This run uses the ASAP7 PDK with modified .lib files. The gates' delay, capacitance and power values were changed, so the results differ from those of the original ASAP7. The other PDK files (.lef, .gds, wire RC) are unchanged.

`src/rtl/spi_reg_bridge.sv`:
```
// spi_reg_bridge: decodes SPI command/address/data frames into an 8-bit register bank with read-back
module spi_reg_bridge #(
   parameter int NUM_REGS = 16,
   parameter logic [7:0] RESET_VAL = 8'h00,
   parameter logic [7:0] ERR_READ_VAL = 8'hEE
) (
   input  logic                  sys_clk,
   input  logic                  rst,
   input  logic                  ss,
   input  logic                  rx_rdy,
   input  logic [7:0]            rx_byte,
   output logic [7:0]            tx_byte,
   output logic                  tx_latch,
   output logic [NUM_REGS*8-1:0] regs_flat,
   output logic                  wr_pulse,
   output logic [6:0]            wr_addr,
   output logic                  err
);
   localparam int AW = NUM_REGS > 1 ? $clog2(NUM_REGS) : 1;
   localparam logic [7:0] NR = 8'(NUM_REGS);
   localparam logic [6:0] LAST = 7'(NUM_REGS - 1);
   typedef enum logic [1:0] {IDLE, CMD, WR, RD} state_t;
   state_t state, state_nx;
   logic [1:0] ss_sy, rdy_sy;
   logic rdy_d, ss_s, byte_evt, do_wr, do_ld, ld, wr_hit, rd_hit;
   logic [6:0] addr, addr_nx;
   logic [7:0] regs [NUM_REGS];
   function automatic logic [6:0] inc(input logic [6:0] a);
      return a == LAST ? 7'd0 : a + 7'd1;
   endfunction
   assign ss_s = ss_sy[1];
   assign byte_evt = rdy_sy[1] & ~rdy_d;
   assign wr_hit = {1'b0, addr} < NR;
   assign rd_hit = {1'b0, addr_nx} < NR;
   always_comb begin
      state_nx = state;
      addr_nx = addr;
      do_wr = 1'b0;
      do_ld = 1'b0;
      if (!ss_s) state_nx = IDLE;
      else if (state == IDLE) state_nx = CMD;
      else if (byte_evt) begin
         if (state == CMD) begin
            addr_nx = rx_byte[6:0];
            state_nx = rx_byte[7] ? RD : WR;
            do_ld = rx_byte[7];
         end else begin
            addr_nx = inc(addr);
            do_wr = state == WR;
            do_ld = state == RD;
         end
      end
   end
   always_ff @(posedge sys_clk) begin
      if (rst) begin
         state <= IDLE;
         ss_sy <= 2'b00;
         rdy_sy <= 2'b00;
         rdy_d <= 1'b0;
         addr <= 7'd0;
         tx_byte <= 8'h00;
         ld <= 1'b0;
         tx_latch <= 1'b0;
         wr_pulse <= 1'b0;
         wr_addr <= 7'd0;
         err <= 1'b0;
         for (int i = 0; i < NUM_REGS; i++) regs[i] <= RESET_VAL;
      end else begin
         ss_sy <= {ss_sy[0], ss};
         rdy_sy <= {rdy_sy[0], rx_rdy};
         rdy_d <= rdy_sy[1];
         state <= state_nx;
         addr <= addr_nx;
         ld <= do_ld;
         tx_latch <= ld;
         wr_pulse <= do_wr & wr_hit;
         if (do_wr && wr_hit) begin
            regs[addr[AW-1:0]] <= rx_byte;
            wr_addr <= addr;
         end
         // tx_byte is set up one cycle ahead of tx_latch
         if (do_ld) tx_byte <= rd_hit ? regs[addr_nx[AW-1:0]] : ERR_READ_VAL;
         if ((do_wr && !wr_hit) || (do_ld && !rd_hit)) err <= 1'b1;
      end
   end
   for (genvar i = 0; i < NUM_REGS; i++) begin : g_flat
      assign regs_flat[8*i +: 8] = regs[i];
   end
endmodule

```
`config.mk`:
```
export PLATFORM = asap7
export DESIGN_NAME = spi_reg_bridge
export DESIGN_NICKNAME = d
export VERILOG_FILES = /design/src/rtl/spi_reg_bridge.sv
export SDC_FILE = /design/constraint.sdc
export NUM_CORES = 1
export LEC_CHECK = 0
export BC_NLDM_LIB_FILES = /design/modified/asap7sc7p5t_AO_RVT_FF_nldm_211120.lib /design/modified/asap7sc7p5t_INVBUF_RVT_FF_nldm_220122.lib /design/modified/asap7sc7p5t_OA_RVT_FF_nldm_211120.lib /design/modified/asap7sc7p5t_SIMPLE_RVT_FF_nldm_211120.lib /design/modified/asap7sc7p5t_SEQ_RVT_FF_nldm_220123.lib
export BUFFER_PORTS_ARGS = -buffer_cell BUFx2_ASAP7_75t_R
export CAP_MARGIN = 30
export CORE_ASPECT_RATIO = 1.2
export CORE_MARGIN = 1.2
export CORE_UTILIZATION = 52
export CORNER = BC
export DETAILED_ROUTE_END_ITERATION = 6
export PLACE_DENSITY = 0.75
export SLEW_MARGIN = 40
export SYNTH_ARGS = -nofsm -noshare
export SYNTH_HDL_FRONTEND = slang
export SYNTH_SLANG_ARGS = --single-unit
```
`constraint.sdc`:
```
# times in ps, capacitances in fF
create_clock -name sys_clk -period 175 [get_ports sys_clk]
set_input_delay 8.75 -clock sys_clk [delete_from_list [all_inputs] [get_ports sys_clk]]
set_output_delay 8.75 -clock sys_clk [all_outputs]
set_load 2 [all_outputs]
```
`asap7_excerpts/config.mk`:
```
# Excerpt of asap7/config.mk
# The design's config.mk overrides what is set with ?=.
export DONT_USE_CELLS          = *x1p*_ASAP7* *xp*_ASAP7*
export DONT_USE_CELLS          += SDF* ICG*
export PLACE_DENSITY ?= 0.60
export MIN_ROUTING_LAYER       ?= M2
export MIN_CLK_ROUTING_LAYER   ?= M4
export MAX_ROUTING_LAYER       ?= M7
```
`asap7_excerpts/tech.lef`:
```
# Excerpt of asap7/lef/asap7_tech_1x_201209.lef
LAYER M1
  TYPE ROUTING ;
  DIRECTION VERTICAL ;
  PITCH 0.036 ;
  WIDTH 0.018 ;
END M1
LAYER M2
  TYPE ROUTING ;
  DIRECTION HORIZONTAL ;
  WIDTH 0.018 ;
  PITCH 0.045 0.036 ;
END M2
LAYER M3
  TYPE ROUTING ;
  DIRECTION VERTICAL ;
  PITCH 0.036 ;
  WIDTH 0.018 ;
END M3
LAYER M4
  TYPE ROUTING ;
  DIRECTION HORIZONTAL ;
  PITCH 0.048 ;
  WIDTH 0.024 ;
END M4
LAYER M5
  TYPE ROUTING ;
  DIRECTION VERTICAL ;
  PITCH 0.048 ;
  WIDTH 0.024 ;
END M5
LAYER M6
  TYPE ROUTING ;
  DIRECTION HORIZONTAL ;
  PITCH 0.064 ;
  WIDTH 0.032 ;
END M6
LAYER M7
  TYPE ROUTING ;
  DIRECTION VERTICAL ;
  PITCH 0.064 ;
  WIDTH 0.032 ;
  TYPE ROUTING ;
  DIRECTION VERTICAL ;
END M7
# Excerpt of asap7/lef/asap7sc7p5t_28_R_1x_220121a.lef
SITE asap7sc7p5t
  CLASS CORE ;
  SIZE 0.054 BY 0.270 ;
END asap7sc7p5t
```
`asap7_excerpts/setRC.tcl`:
```
# Excerpt of asap7/setRC.tcl
# Resistance in kohm and capacitance in fF, per um of wire. Final timing uses extracted values instead.
set_layer_rc -layer M2 -resistance 4.62311E-02 -capacitance 1.84542E-01
set_layer_rc -layer M3 -resistance 3.63251E-02 -capacitance 1.53955E-01
set_layer_rc -layer M4 -resistance 2.03083E-02 -capacitance 1.89434E-01
set_layer_rc -layer M5 -resistance 1.93005E-02 -capacitance 1.71593E-01
set_layer_rc -layer M6 -resistance 1.18619E-02 -capacitance 1.76146E-01
set_layer_rc -layer M7 -resistance 1.25311E-02 -capacitance 1.47030E-01
set_wire_rc -signal -resistance 3.23151E-02 -capacitance 1.73323E-01
set_wire_rc -clock -resistance 5.13971E-02 -capacitance 1.44549E-01
```
`asap7_excerpts/modified/cells.lib`:
```
/* modified .lib (not the original values) */
/* An excerpt, not the whole library; the values are the modified ones that the flow read. Cells:
   for some kinds of gate, the type with the most total area after synthesis. It also covers part of
   the worst setup path after synthesis. Delay tables are given for some arcs of that path, cut to
   the rows and columns near its slews and loads. Of an arc's conditions, only those that set its
   delay on the path are kept. The other tables are samples, cut to their first index points. Units
   and nominal conditions, the same in each file, are given once. Everything else is left out. */
/* /design/modified/asap7sc7p5t_AO_RVT_FF_nldm_211120.lib (modified) */
library (asap7sc7p5t_AO_RVT_FF_nldm_211120) {
  delay_model : table_lookup;
  capacitive_load_unit (1,ff);
  leakage_power_unit : "1pW";
  time_unit : "1ps";
  voltage_unit : "1V";
  nom_voltage : 0.77;
  lu_table_template (delay_template_7x7_x1) {
    variable_1 : input_net_transition;
    variable_2 : total_output_net_capacitance;
  }
  cell (AO21x1_ASAP7_75t_R) {
    area : 0.08748;
    leakage_power () {
      value : 55.7703;
    }
    pin (Y) {
      direction : output;
      function : "(A1 * A2) + (B)";
      timing () {
        related_pin : "A1";
        timing_sense : positive_unate;
        timing_type : combinational;
        cell_rise (delay_template_7x7_x1) {
          index_1 ("5, 10, 20");
          index_2 ("0.72, 1.44");
          values ( \
            "10.5827, 12.535", \
            "11.3363, 13.2917", \
            "12.5839, 14.5751" \
          );
        }
      }
    }
    pin (A1) {
      direction : input;
      capacitance : 0.551807;
      rise_capacitance : 0.551807;
      fall_capacitance : 0.544321;
    }
    pin (A2) {
      direction : input;
      capacitance : 0.564414;
      rise_capacitance : 0.564414;
      fall_capacitance : 0.564261;
    }
    pin (B) {
      direction : input;
      capacitance : 0.564672;
      rise_capacitance : 0.557868;
      fall_capacitance : 0.564672;
    }
  }
}
/* /design/modified/asap7sc7p5t_INVBUF_RVT_FF_nldm_220122.lib (modified) */
library (asap7sc7p5t_INVBUF_RVT_FF_nldm_211120) {
  lu_table_template (delay_template_7x7_x1) {
    variable_1 : input_net_transition;
    variable_2 : total_output_net_capacitance;
  }
  power_lut_template (power_template_7x7_x1) {
    variable_1 : input_transition_time;
    variable_2 : total_output_net_capacitance;
  }
  cell (BUFx2_ASAP7_75t_R) {
    area : 0.0729;
    leakage_power () {
      value : 62.6246;
    }
    pin (Y) {
      direction : output;
      function : "A";
      timing () {
        related_pin : "A";
        timing_sense : positive_unate;
        timing_type : combinational;
        cell_fall (delay_template_7x7_x1) {
          index_1 ("5, 10, 20, 40");
          index_2 ("5.76, 11.52, 23.04");
          values ( \
            "18.4499, 25.0448, 37.8306", \
            "19.9797, 26.5726, 39.3726", \
            "22.9599, 29.5127, 42.3056", \
            "27.7223, 34.3612, 47.1704" \
          );
        }
      }
    }
    pin (A) {
      direction : input;
      capacitance : 0.536649;
      rise_capacitance : 0.536649;
      fall_capacitance : 0.536337;
    }
  }
  cell (INVx1_ASAP7_75t_R) {
    area : 0.04374;
    leakage_power () {
      value : 25.7668;
    }
    pin (Y) {
      direction : output;
      function : "!A";
      timing () {
        related_pin : "A";
        timing_sense : negative_unate;
        timing_type : combinational;
        cell_rise (delay_template_7x7_x1) {
          index_1 ("20, 40");
          index_2 ("2.88, 5.76, 11.52");
          values ( \
            "16.0743, 23.6779, 38.7117", \
            "21.4407, 30.6086, 45.8807" \
          );
        }
      }
      internal_power () {
        related_pin : "A";
        rise_power (power_template_7x7_x1) {
          index_1 ("5, 10, 20");
          index_2 ("0.72, 1.44");
          values ( \
            "0.0967907, 0.0996855", \
            "0.0931928, 0.094935", \
            "0.0944496, 0.0951303" \
          );
        }
      }
    }
    pin (A) {
      direction : input;
      capacitance : 0.533298;
      rise_capacitance : 0.533269;
      fall_capacitance : 0.533298;
    }
  }
}
/* /design/modified/asap7sc7p5t_OA_RVT_FF_nldm_211120.lib (modified) */
library (asap7sc7p5t_OA_RVT_FF_nldm_211120) {
  lu_table_template (delay_template_7x7_x1) {
    variable_1 : input_net_transition;
    variable_2 : total_output_net_capacitance;
  }
  power_lut_template (power_template_7x7_x1) {
    variable_1 : input_transition_time;
    variable_2 : total_output_net_capacitance;
  }
  cell (OA21x2_ASAP7_75t_R) {
    area : 0.10206;
    pin (Y) {
      direction : output;
      function : "(A1 * B) + (A2 * B)";
      timing () {
        related_pin : "B";
        timing_sense : positive_unate;
        timing_type : combinational;
        when : "(A1 * !A2)";
        cell_rise (delay_template_7x7_x1) {
          index_1 ("5, 10");
          index_2 ("1.44, 2.88, 5.76");
          values ( \
            "10.0568, 11.6383, 14.3531", \
            "10.626, 12.2066, 14.9215" \
          );
        }
      }
    }
    pin (A1) {
      direction : input;
      capacitance : 0.60599;
      rise_capacitance : 0.597918;
      fall_capacitance : 0.60599;
    }
    pin (A2) {
      direction : input;
      capacitance : 0.63552;
      rise_capacitance : 0.63552;
      fall_capacitance : 0.635453;
    }
    pin (B) {
      direction : input;
      capacitance : 0.623595;
      rise_capacitance : 0.623595;
      fall_capacitance : 0.616667;
    }
  }
  cell (OAI21x1_ASAP7_75t_R) {
    area : 0.11664;
    leakage_power () {
      value : 86.9959;
    }
    pin (Y) {
      direction : output;
      function : "(!A1 * !A2) + (!B)";
      internal_power () {
        related_pin : "B";
        when : "(!A1 * A2)";
        rise_power (power_template_7x7_x1) {
          index_1 ("5, 10");
          index_2 ("0.72, 1.44, 2.88");
          values ( \
            "0.246582, 0.25135, 0.257981", \
            "0.24087, 0.243747, 0.249826" \
          );
        }
      }
    }
    pin (A1) {
      direction : input;
      capacitance : 1.21443;
      rise_capacitance : 1.21443;
      fall_capacitance : 1.20042;
    }
    pin (A2) {
      direction : input;
      capacitance : 1.05734;
      rise_capacitance : 1.05606;
      fall_capacitance : 1.05734;
    }
    pin (B) {
      direction : input;
      capacitance : 1.35131;
      rise_capacitance : 1.3507;
      fall_capacitance : 1.35131;
    }
  }
}
/* /design/modified/asap7sc7p5t_SIMPLE_RVT_FF_nldm_211120.lib (modified) */
library (asap7sc7p5t_SIMPLE_RVT_FF_nldm_250407) {
  lu_table_template (delay_template_7x7) {
    variable_1 : input_net_transition;
    variable_2 : total_output_net_capacitance;
  }
  cell (AND3x1_ASAP7_75t_R) {
    area : 0.08748;
    cell_leakage_power : 42.5583;
    leakage_power () {
      value : 42.5583;
    }
    pin (Y) {
      direction : output;
      function : "(A * B * C)";
      timing () {
        related_pin : "A";
        timing_sense : positive_unate;
        timing_type : combinational;
        cell_rise (delay_template_7x7) {
          index_1 ("5, 10, 20");
          index_2 ("0.72, 1.44");
          values ( \
            "11.2241, 13.0483", \
            "12.1189, 13.9329", \
            "13.8926, 15.7162" \
          );
        }
      }
    }
    pin (A) {
      direction : input;
      capacitance : 0.54879;
      rise_capacitance : 0.548034;
      fall_capacitance : 0.54879;
    }
    pin (B) {
      direction : input;
      capacitance : 0.514455;
      rise_capacitance : 0.514455;
      fall_capacitance : 0.505072;
    }
    pin (C) {
      direction : input;
      capacitance : 0.54215;
      rise_capacitance : 0.54215;
      fall_capacitance : 0.532122;
    }
  }
  cell (NAND2x1_ASAP7_75t_R) {
    area : 0.08748;
    cell_leakage_power : 51.116;
    leakage_power () {
      value : 51.116;
    }
    pin (Y) {
      direction : output;
      function : "(!A) + (!B)";
      timing () {
        related_pin : "B";
        timing_sense : negative_unate;
        timing_type : combinational;
        cell_fall (delay_template_7x7) {
          index_1 ("20, 40");
          index_2 ("0.72, 1.44, 2.88");
          values ( \
            "4.96747, 6.57272, 9.12371", \
            "5.94914, 8.10341, 11.4777" \
          );
        }
      }
    }
    pin (A) {
      direction : input;
      capacitance : 0.863184;
      rise_capacitance : 0.863184;
      fall_capacitance : 0.836248;
    }
    pin (B) {
      direction : input;
      capacitance : 0.86444;
      rise_capacitance : 0.863152;
      fall_capacitance : 0.86444;
    }
  }
  cell (NOR2x1_ASAP7_75t_R) {
    area : 0.08748;
    cell_leakage_power : 27.5237;
    leakage_power () {
      value : 27.5237;
    }
    pin (Y) {
      direction : output;
      function : "(!A * !B)";
      timing () {
        related_pin : "A";
        timing_sense : negative_unate;
        timing_type : combinational;
        cell_rise (delay_template_7x7) {
          index_1 ("5, 10, 20");
          index_2 ("0.72, 1.44");
          values ( \
            "4.39324, 5.61638", \
            "5.18236, 6.44454", \
            "6.199, 7.70387" \
          );
        }
      }
    }
    pin (A) {
      direction : input;
      capacitance : 0.849763;
      rise_capacitance : 0.821145;
      fall_capacitance : 0.849763;
    }
    pin (B) {
      direction : input;
      capacitance : 0.861268;
      rise_capacitance : 0.861268;
      fall_capacitance : 0.859739;
    }
  }
  cell (OR3x1_ASAP7_75t_R) {
    area : 0.08748;
    cell_leakage_power : 48.7805;
    leakage_power () {
      value : 48.7805;
    }
    pin (Y) {
      direction : output;
      function : "(A) + (B) + (C)";
      timing () {
        related_pin : "C";
        timing_sense : positive_unate;
        timing_type : combinational;
        cell_fall (delay_template_7x7) {
          index_1 ("5, 10, 20");
          index_2 ("1.44, 2.88, 5.76, 11.52");
          values ( \
            "16.9596, 20.1966, 25.8063, 36.1965", \
            "17.6309, 20.8672, 26.4809, 36.8741", \
            "18.916, 22.1538, 27.7724, 38.1756" \
          );
        }
      }
    }
    pin (A) {
      direction : input;
      capacitance : 0.581789;
      rise_capacitance : 0.581789;
      fall_capacitance : 0.580696;
    }
    pin (B) {
      direction : input;
      capacitance : 0.545736;
      rise_capacitance : 0.535299;
      fall_capacitance : 0.545736;
    }
    pin (C) {
      direction : input;
      capacitance : 0.575179;
      rise_capacitance : 0.563515;
      fall_capacitance : 0.575179;
    }
  }
}
/* /design/modified/asap7sc7p5t_SEQ_RVT_FF_nldm_220123.lib (modified) */
library (asap7sc7p5t_SEQ_RVT_FF_nldm_220123) {
  lu_table_template (delay_template_7x7) {
    variable_1 : input_net_transition;
    variable_2 : total_output_net_capacitance;
  }
  power_lut_template (passive_power_template_7x1) {
    variable_1 : input_transition_time;
  }
  cell (DFFHQNx1_ASAP7_75t_R) {
    area : 0.2916;
    leakage_power () {
      value : 165.768;
    }
    pin (QN) {
      direction : output;
      function : "IQN";
      timing () {
        related_pin : "CLK";
        timing_sense : non_unate;
        timing_type : rising_edge;
        cell_fall (delay_template_7x7) {
          index_1 ("5, 10, 20");
          index_2 ("1.44, 2.88, 5.76");
          values ( \
            "29.347, 34.0837, 41.3489", \
            "30.6, 35.3379, 42.6023", \
            "32.8271, 37.56, 44.8268" \
          );
        }
      }
    }
    pin (CLK) {
      direction : input;
      capacitance : 0.412388;
      rise_capacitance : 0.408785;
      fall_capacitance : 0.412388;
      internal_power () {
        when : "(!D * !QN)";
        fall_power (passive_power_template_7x1) {
          index_1 ("5, 10, 20");
          values ( \
            "0.532855, 0.528554, 0.524725" \
          );
        }
      }
    }
    pin (D) {
      direction : input;
      capacitance : 0.490866;
      rise_capacitance : 0.490866;
      fall_capacitance : 0.489212;
    }
    ff (IQN,IQNN) {
      clocked_on : "CLK";
      next_state : "!D";
    }
  }
}
```
(results with the modified .lib)
### Word-level counts from Yosys, hierarchy flattened

Memories as Yosys holds them, arrays and structs flattened.
Cells that the tools add are included.

* input port bits: 12
* register bits after elaboration: 33
* word-level logic and storage cells: 64
* memory bits (writable): 128
* output and inout bits: 146
* memories kept: 1

Memory list
* regs: depth 16, width 8, read ports 17, clocked after Yosys merged registers in 0, wr ports 16, line 27 `logic [7:0] regs [NUM_REGS];`

* $lt $le $gt $ge: 2
* bitwise gates (word level): 4
* reductions and logical operators: 14
* add/sub/neg operators: 1
* multiplexer cells: 26
* equality and inequality tests: 4

Operators with widths (number)
* two-way mux 7 bit: 5
* two-way mux 1 bit: 18
* two-way mux 8 bit: 2
* less-than comparator 7 x 5 -> 1 bit (second input constant): 2
* OR reduction 8 bit: 1
* adder 7 x 1 -> 7 bit (second input constant): 1
* == test 7 x 4 -> 1 bit (second input constant): 1
* == test 2 bit (second input constant): 2
* two-way mux 4 bit: 1
* AND reduction 2 bit: 2
* nonzero test 2 bit: 2
* logical AND 1 bit: 3
* OR reduction 3 bit: 1
* bitwise AND 1 bit: 2
* == test 2 x 1 -> 1 bit (second input constant): 1
* zero test 1 bit: 2
* zero test 2 bit: 1
* NOT 1 bit: 2
* OR reduction 2 bit: 1
* logical OR 1 bit: 1

### Longest topological paths before layout

* depth after elaboration: 11
* mapped depth: 10
* depth with buffers taken out: 8

### Worst setup path after synthesis

OpenSTA, ideal clock, no wires.

* path kind: register to register
* start: register state[1]
* end: memory regs[12][7]
* path slack: -25.2 ps
* path buffers: 2
* stages on the path, launching flop included: 10
* data required time: 162.9 ps
* arrival: 188.1 ps
* cell sequence: DFFHQNx1 > INVx1 > NAND2x1 > OR3x1 > OR4x1 > OR2x2 > BUFx2 > BUFx2 > OAI21x1 > OA21x2

RTL lines
* from (decl): line 23 `state_t state, state_nx;`
* from (signal assigned): line 72 `state <= state_nx;`
* to (decl): line 27

### Worst setup path after layout

* start: register state[0]
* end: register tx_byte[4]

* word-level cells in the longest chain between the ends: 7
* elaborated cells on any way between the ends: 14
* classes of those cells: 1 x order compare; 2 x eq/ne; 9 x mux; 1 x reduce/logical; 1 x memory

RTL lines
* == test 2 x 1 -> 1 bit: line 43 `if (state == CMD) begin`
* two-way mux 7 bit: line 43
* two-way mux 7 bit: line 42 `else if (byte_evt) begin`
* two-way mux 7 bit: line 41 `else if (state == IDLE) state_nx = CMD;`
* two-way mux 7 bit: line 40 `if (!ss_s) state_nx = IDLE;`
* less-than comparator 7 x 5 -> 1 bit or memory read (16 x 8 bit) (tied branches)
* two-way mux 8 bit: line 82 `if (do_ld) tx_byte <= rd_hit ? regs[addr_nx[AW-1:0]] : ERR_READ_VAL;`
* to (signal assigned): line 82
* to (decl): line 12 `output logic [7:0] tx_byte,`

Several ways; a longest one is shown, not always the timed one.
A chain may end at the register's enable or synchronous reset.

### Use of the excerpt's cells after synthesis

Cells by type
* DFFHQNx1: number 161, area of all instances 46.948 um^2
* OAI21x1: number 134, area of all instances 15.630 um^2
* OA21x2: number 136, area of all instances 13.880 um^2
* INVx1: number 161, area of all instances 7.042 um^2
* OR3x1: number 78, area of all instances 6.823 um^2
* BUFx2: number 76, area of all instances 5.540 um^2
* AND3x1: number 19, area of all instances 1.662 um^2
* NAND2x1: number 19, area of all instances 1.662 um^2
* NOR2x1: number 13, area of all instances 1.137 um^2
* AO21x1: number 11, area of all instances 0.962 um^2
* other types (20): number 164, area of all instances 18.312 um^2
* all cells: number 972, area of all instances 119.600 um^2

### Cell delays on the worst setup path before layout

OpenSTA, ideal clock, no wires.

* path kind: register to register
* launch clock arrival: 0.0 ps

Arcs
* DFFHQNx1: pins CLK -> QN, edges rise -> fall, slew at the input 0.0 ps, load 3.75 fF, arc delay 35.0 ps
* INVx1: pins A -> Y, edges fall -> rise, slew at the input 23.6 ps, load 5.84 fF, arc delay 25.1 ps
* NAND2x1: pins B -> Y, edges rise -> fall, slew at the input 38.3 ps, load 1.08 fF, arc delay 6.9 ps
* OR3x1: pins C -> Y, edges fall -> fall, slew at the input 9.3 ps, load 4.30 fF, arc delay 23.5 ps
* OR4x1: pins D -> Y, edges fall -> fall, slew at the input 19.4 ps, load 1.53 fF, arc delay 23.5 ps
* OR2x2: pins A -> Y, edges fall -> fall, slew at the input 10.9 ps, load 0.54 fF, arc delay 12.5 ps
* BUFx2: pins A -> Y, edges fall -> fall, slew at the input 4.4 ps, load 8.64 fF, arc delay 21.6 ps
* BUFx2: pins A -> Y, edges fall -> fall, slew at the input 23.0 ps, load 7.79 fF, arc delay 26.0 ps
* OAI21x1: pins B -> Y, edges fall -> rise, slew at the input 21.3 ps, load 0.62 fF, arc delay 4.6 ps
* OA21x2: pins B -> Y, edges rise -> rise, slew at the input 8.1 ps, load 0.49 fF, arc delay 9.4 ps

* arrival: 188.1 ps
* data required time: 162.9 ps
* path slack: -25.2 ps

(results with the modified .lib)
==> results.toml <==
[timing]
unrepaired_setup_endpoints_after_global_routing = "true"
max_slew.worst_pin.slew_ps = 181
max_freq_mhz = 5120
skew_ps = 3.74
finalSetupTns_ps = -485
slew_violations = 0
timing.slew.headroom_pct = 43.5
finalWorstPathRequiredPeriod_ps = 195
holdWs_ps = 0.899
setup_slack_ps = -20.2
total_of_endpoints_with_negative_setup_slack_in_the_final_report = 116
finalHoldViolCount = 0
fin_crit_sh_pct = 112

[die]
die_y_um = 19.0
floorplan.rows = 60
boundaryPins = 158
placeableCoreArea_um2 = 223
initial_standard_cell_utilization_of_the_core_pct = 53.6
die_extent_in_x_um = 16.2
die-area_um2 = 309

[logic_synthesis]
ys_warn_count = 1
yosysTopAreaCell = "DFFHQNx1_ASAP7_75t_R"
synthesis.area_um2 = 120
mappedNetlistNets = 984
top_cells_by_area_in_the_synthesized_netlist = "DFFHQNx1_ASAP7_75t_R, OAI21x1_ASAP7_75t_R, OA21x2_ASAP7_75t_R"
synth.lib_cells_used.distinct = 30
seq_area_frac_synth_pct = 39.3
synthDominantCellAreaShare_pct = 39.3
post_synth.cell_area_avg_um2 = 0.123
gate_count_post_synth = 972
postSynthRegisterBits = 161

[cts]
cts_tree = "built"
cts-root-to-sink-buffers = 2
numCtsBuffers = 17
htree_levels = 4
clockRootBuffer = "BUFx4_ASAP7_75t_R"
clkSinkCount = 161
clk_transition_reported_paths_ps = 11
clock_latency_late_sink_ps = 59

[outcome]
run_status = "complete, but fails checks"
violations = "negative setup slack"

[routing]
drc_errors = 0
routed-via-count = 10100
post_drt_via_cell_ratio = 7.70
totalWireLength_mm = 3.34
route.antenna.remaining_nets = 0
dr.first_iter.drc_count = 247
drt_pre_antenna_iters = 4
routed_wire_length_per_instance_um = 2.54

[hold_path]
hold_start = "rst"
min_path_type = "primary input to flop"
min_delay_path_depth = 4

[power]
pwr_density_cell_nw_per_um2 = 14800
ir_drop_mv = 7.37
total_power_uw = 2180
static-leakage-power_uw = 0.0965

[worst_setup_path]
critical_path.reg2reg.startpoint = "state[0]$_SDFFE_PP0P_"
critPathLaunch = "state[0]$_SDFFE_PP0P_"
worst_r2r_path_depth = 9
crit_path_start_kind = "flop"
path_class = "flop to flop"
cp.arrival_ps = 247
cp.required_ps = 227
setup.worst_path.end_class = "flop"
cp_max_fo = 16

[grt]
grt.overflow.total = 0
grt_use_total_pct = 12.3
pin_count_of_the_biggest_net_entering_global_routing = 59
wire_length_of_the_first_global_routing_pass_mm = 4.80
grt_pass1_vias = 8736

[flow_run]
timing.max_cap.violations = 0

[place]
post-place-ws_ps = -16.7
number_of_input_and_output_port_buffers_inserted = 157
dp.cells = 1231
hpwlAfterDp_mm = 2.37
routabilityCongestion = 0.658

[final_layout]
layout.cells.most_common_list = "BUFx2_ASAP7_75t_R, DFFHQNx1_ASAP7_75t_R, INVx1_ASAP7_75t_R"
final_cells = 1312
most_common_cell_after_layout_fill_and_taps_aside = "BUFx2_ASAP7_75t_R"
antenna-diode-count = 0
finish.net_count = 1192
drive_gt1_share_pct = 47.0
area_grow_syn2layout_pct = 22.6
==> report_power, final <==
part           total (µW)  leakage, µW  switching (µW)  internal (µW)
logic                 107       0.0639            77.3           29.2
clock network        1050      0.00328             524            527
registers            1020       0.0293            1.64           1020
==> cells by family (layout without fill, tap and decap cells) <==
group                  Yosys count  count (layout)  share of synthesized area, %
AOI/OAI and AO/OA              363             363                          34.0
and+or+nand+nor                187             198                          14.5
DFF                            161             161                          39.3
buffers and inverters          261             470                          12.2
==> worst paths after layout <==
check,slack [ps],end
max,-20,tx_byte[4]$_SDFFE_PP0P_
min,0.9,rdy_d$_SDFF_PP0_
max reg2reg,-20,tx_byte[4]$_SDFFE_PP0P_
min reg2reg,22,tx_latch$_SDFF_PP0_
==> flip-flops by register name, indices dropped and copies added, names as in the netlist <==
register	flops
state	2
rdy_d	1
tx_byte	8
ld	1
regs	128
wr_pulse	1
err	1
wr_addr	7
rdy_sy	2
tx_latch	1
addr	7
ss_sy	2
==> metrics by stage <==
step	utilization (%)	cell area [µm²]
after floorplan	-	121
after global placement	60.6	135
after detailed placement	60.6	135
after CTS	64.3	143
after global routing	65.7	147
final	65.7	147
==> routing by layer <==
metal | vias up | track usage [%] | wire (µm)
M2 | 5391 | 26.7 | 1100
M4 | 157 | 3.17 | 401
M3 | 840 | 26.2 | 1690
M7 | - | 0 | 0
M1 | 3720 | - | -
M6 | 0 | 0 | 0
M5 | 0 | 3.73 | 140
==> area by class of cell <==
type                       count  area (µm²)
multi-input combinational    561        60.7
sequential                   161        47.0
tap                          120        3.50
inverter                     163        7.26
clock buffer                  19        3.69
fill                        1130        76.5
timing repair buffer         276        22.8
clock inverter                12        1.65
==> critical path, cell delays in order (launching register included) <==
cell,delay (ps)
DFFHQNx1_ASAP7_75t_R,36
BUFx6f_ASAP7_75t_R,16
INVx5_ASAP7_75t_R,6
AND3x1_ASAP7_75t_R,9
AO32x2_ASAP7_75t_R,29
BUFx6f_ASAP7_75t_R,19
OR3x1_ASAP7_75t_R,16
OA211x2_ASAP7_75t_R,17
OR4x1_ASAP7_75t_R,22
AO211x2_ASAP7_75t_R,14
==> repair_timing <==
| action | CTS | global route |
|---|---|---|
| cloned | 4 | 12 |
| hold buffers | 27 | 0 |
| endpoints found under the hold margin | 141 | 0 |
| resized for setup | 16 | 32 |
| setup buffers | 1 | 6 |
| pin swaps | 13 | 15 |
| endpoints found under the setup margin | 127 | 128 |
==> cells in the mapped netlist <==
cell / n
AO221x1_ASAP7_75t_R: 1
INVx1_ASAP7_75t_R: 161
NOR3x1_ASAP7_75t_R: 3
NAND2x1_ASAP7_75t_R: 19
AND3x1_ASAP7_75t_R: 19
OAI22x1_ASAP7_75t_R: 2
AO21x1_ASAP7_75t_R: 11
AO32x1_ASAP7_75t_R: 2
AO211x2_ASAP7_75t_R: 2
INVx3_ASAP7_75t_R: 1
AND2x4_ASAP7_75t_R: 1
AND4x1_ASAP7_75t_R: 4
OA211x2_ASAP7_75t_R: 66
OR5x1_ASAP7_75t_R: 12
OR3x1_ASAP7_75t_R: 78
OR4x1_ASAP7_75t_R: 10
DFFHQNx1_ASAP7_75t_R: 161
BUFx2_ASAP7_75t_R: 76
AND5x1_ASAP7_75t_R: 6
AND2x2_ASAP7_75t_R: 8
OR2x2_ASAP7_75t_R: 14
AOI211x1_ASAP7_75t_R: 3
INVx2_ASAP7_75t_R: 1
AOI22x1_ASAP7_75t_R: 3
NOR2x1_ASAP7_75t_R: 13
OA21x2_ASAP7_75t_R: 136
BUFx3_ASAP7_75t_R: 22
OAI21x1_ASAP7_75t_R: 134
AOI21x1_ASAP7_75t_R: 2
OA22x2_ASAP7_75t_R: 1
(Power assumes the default switching activity.)
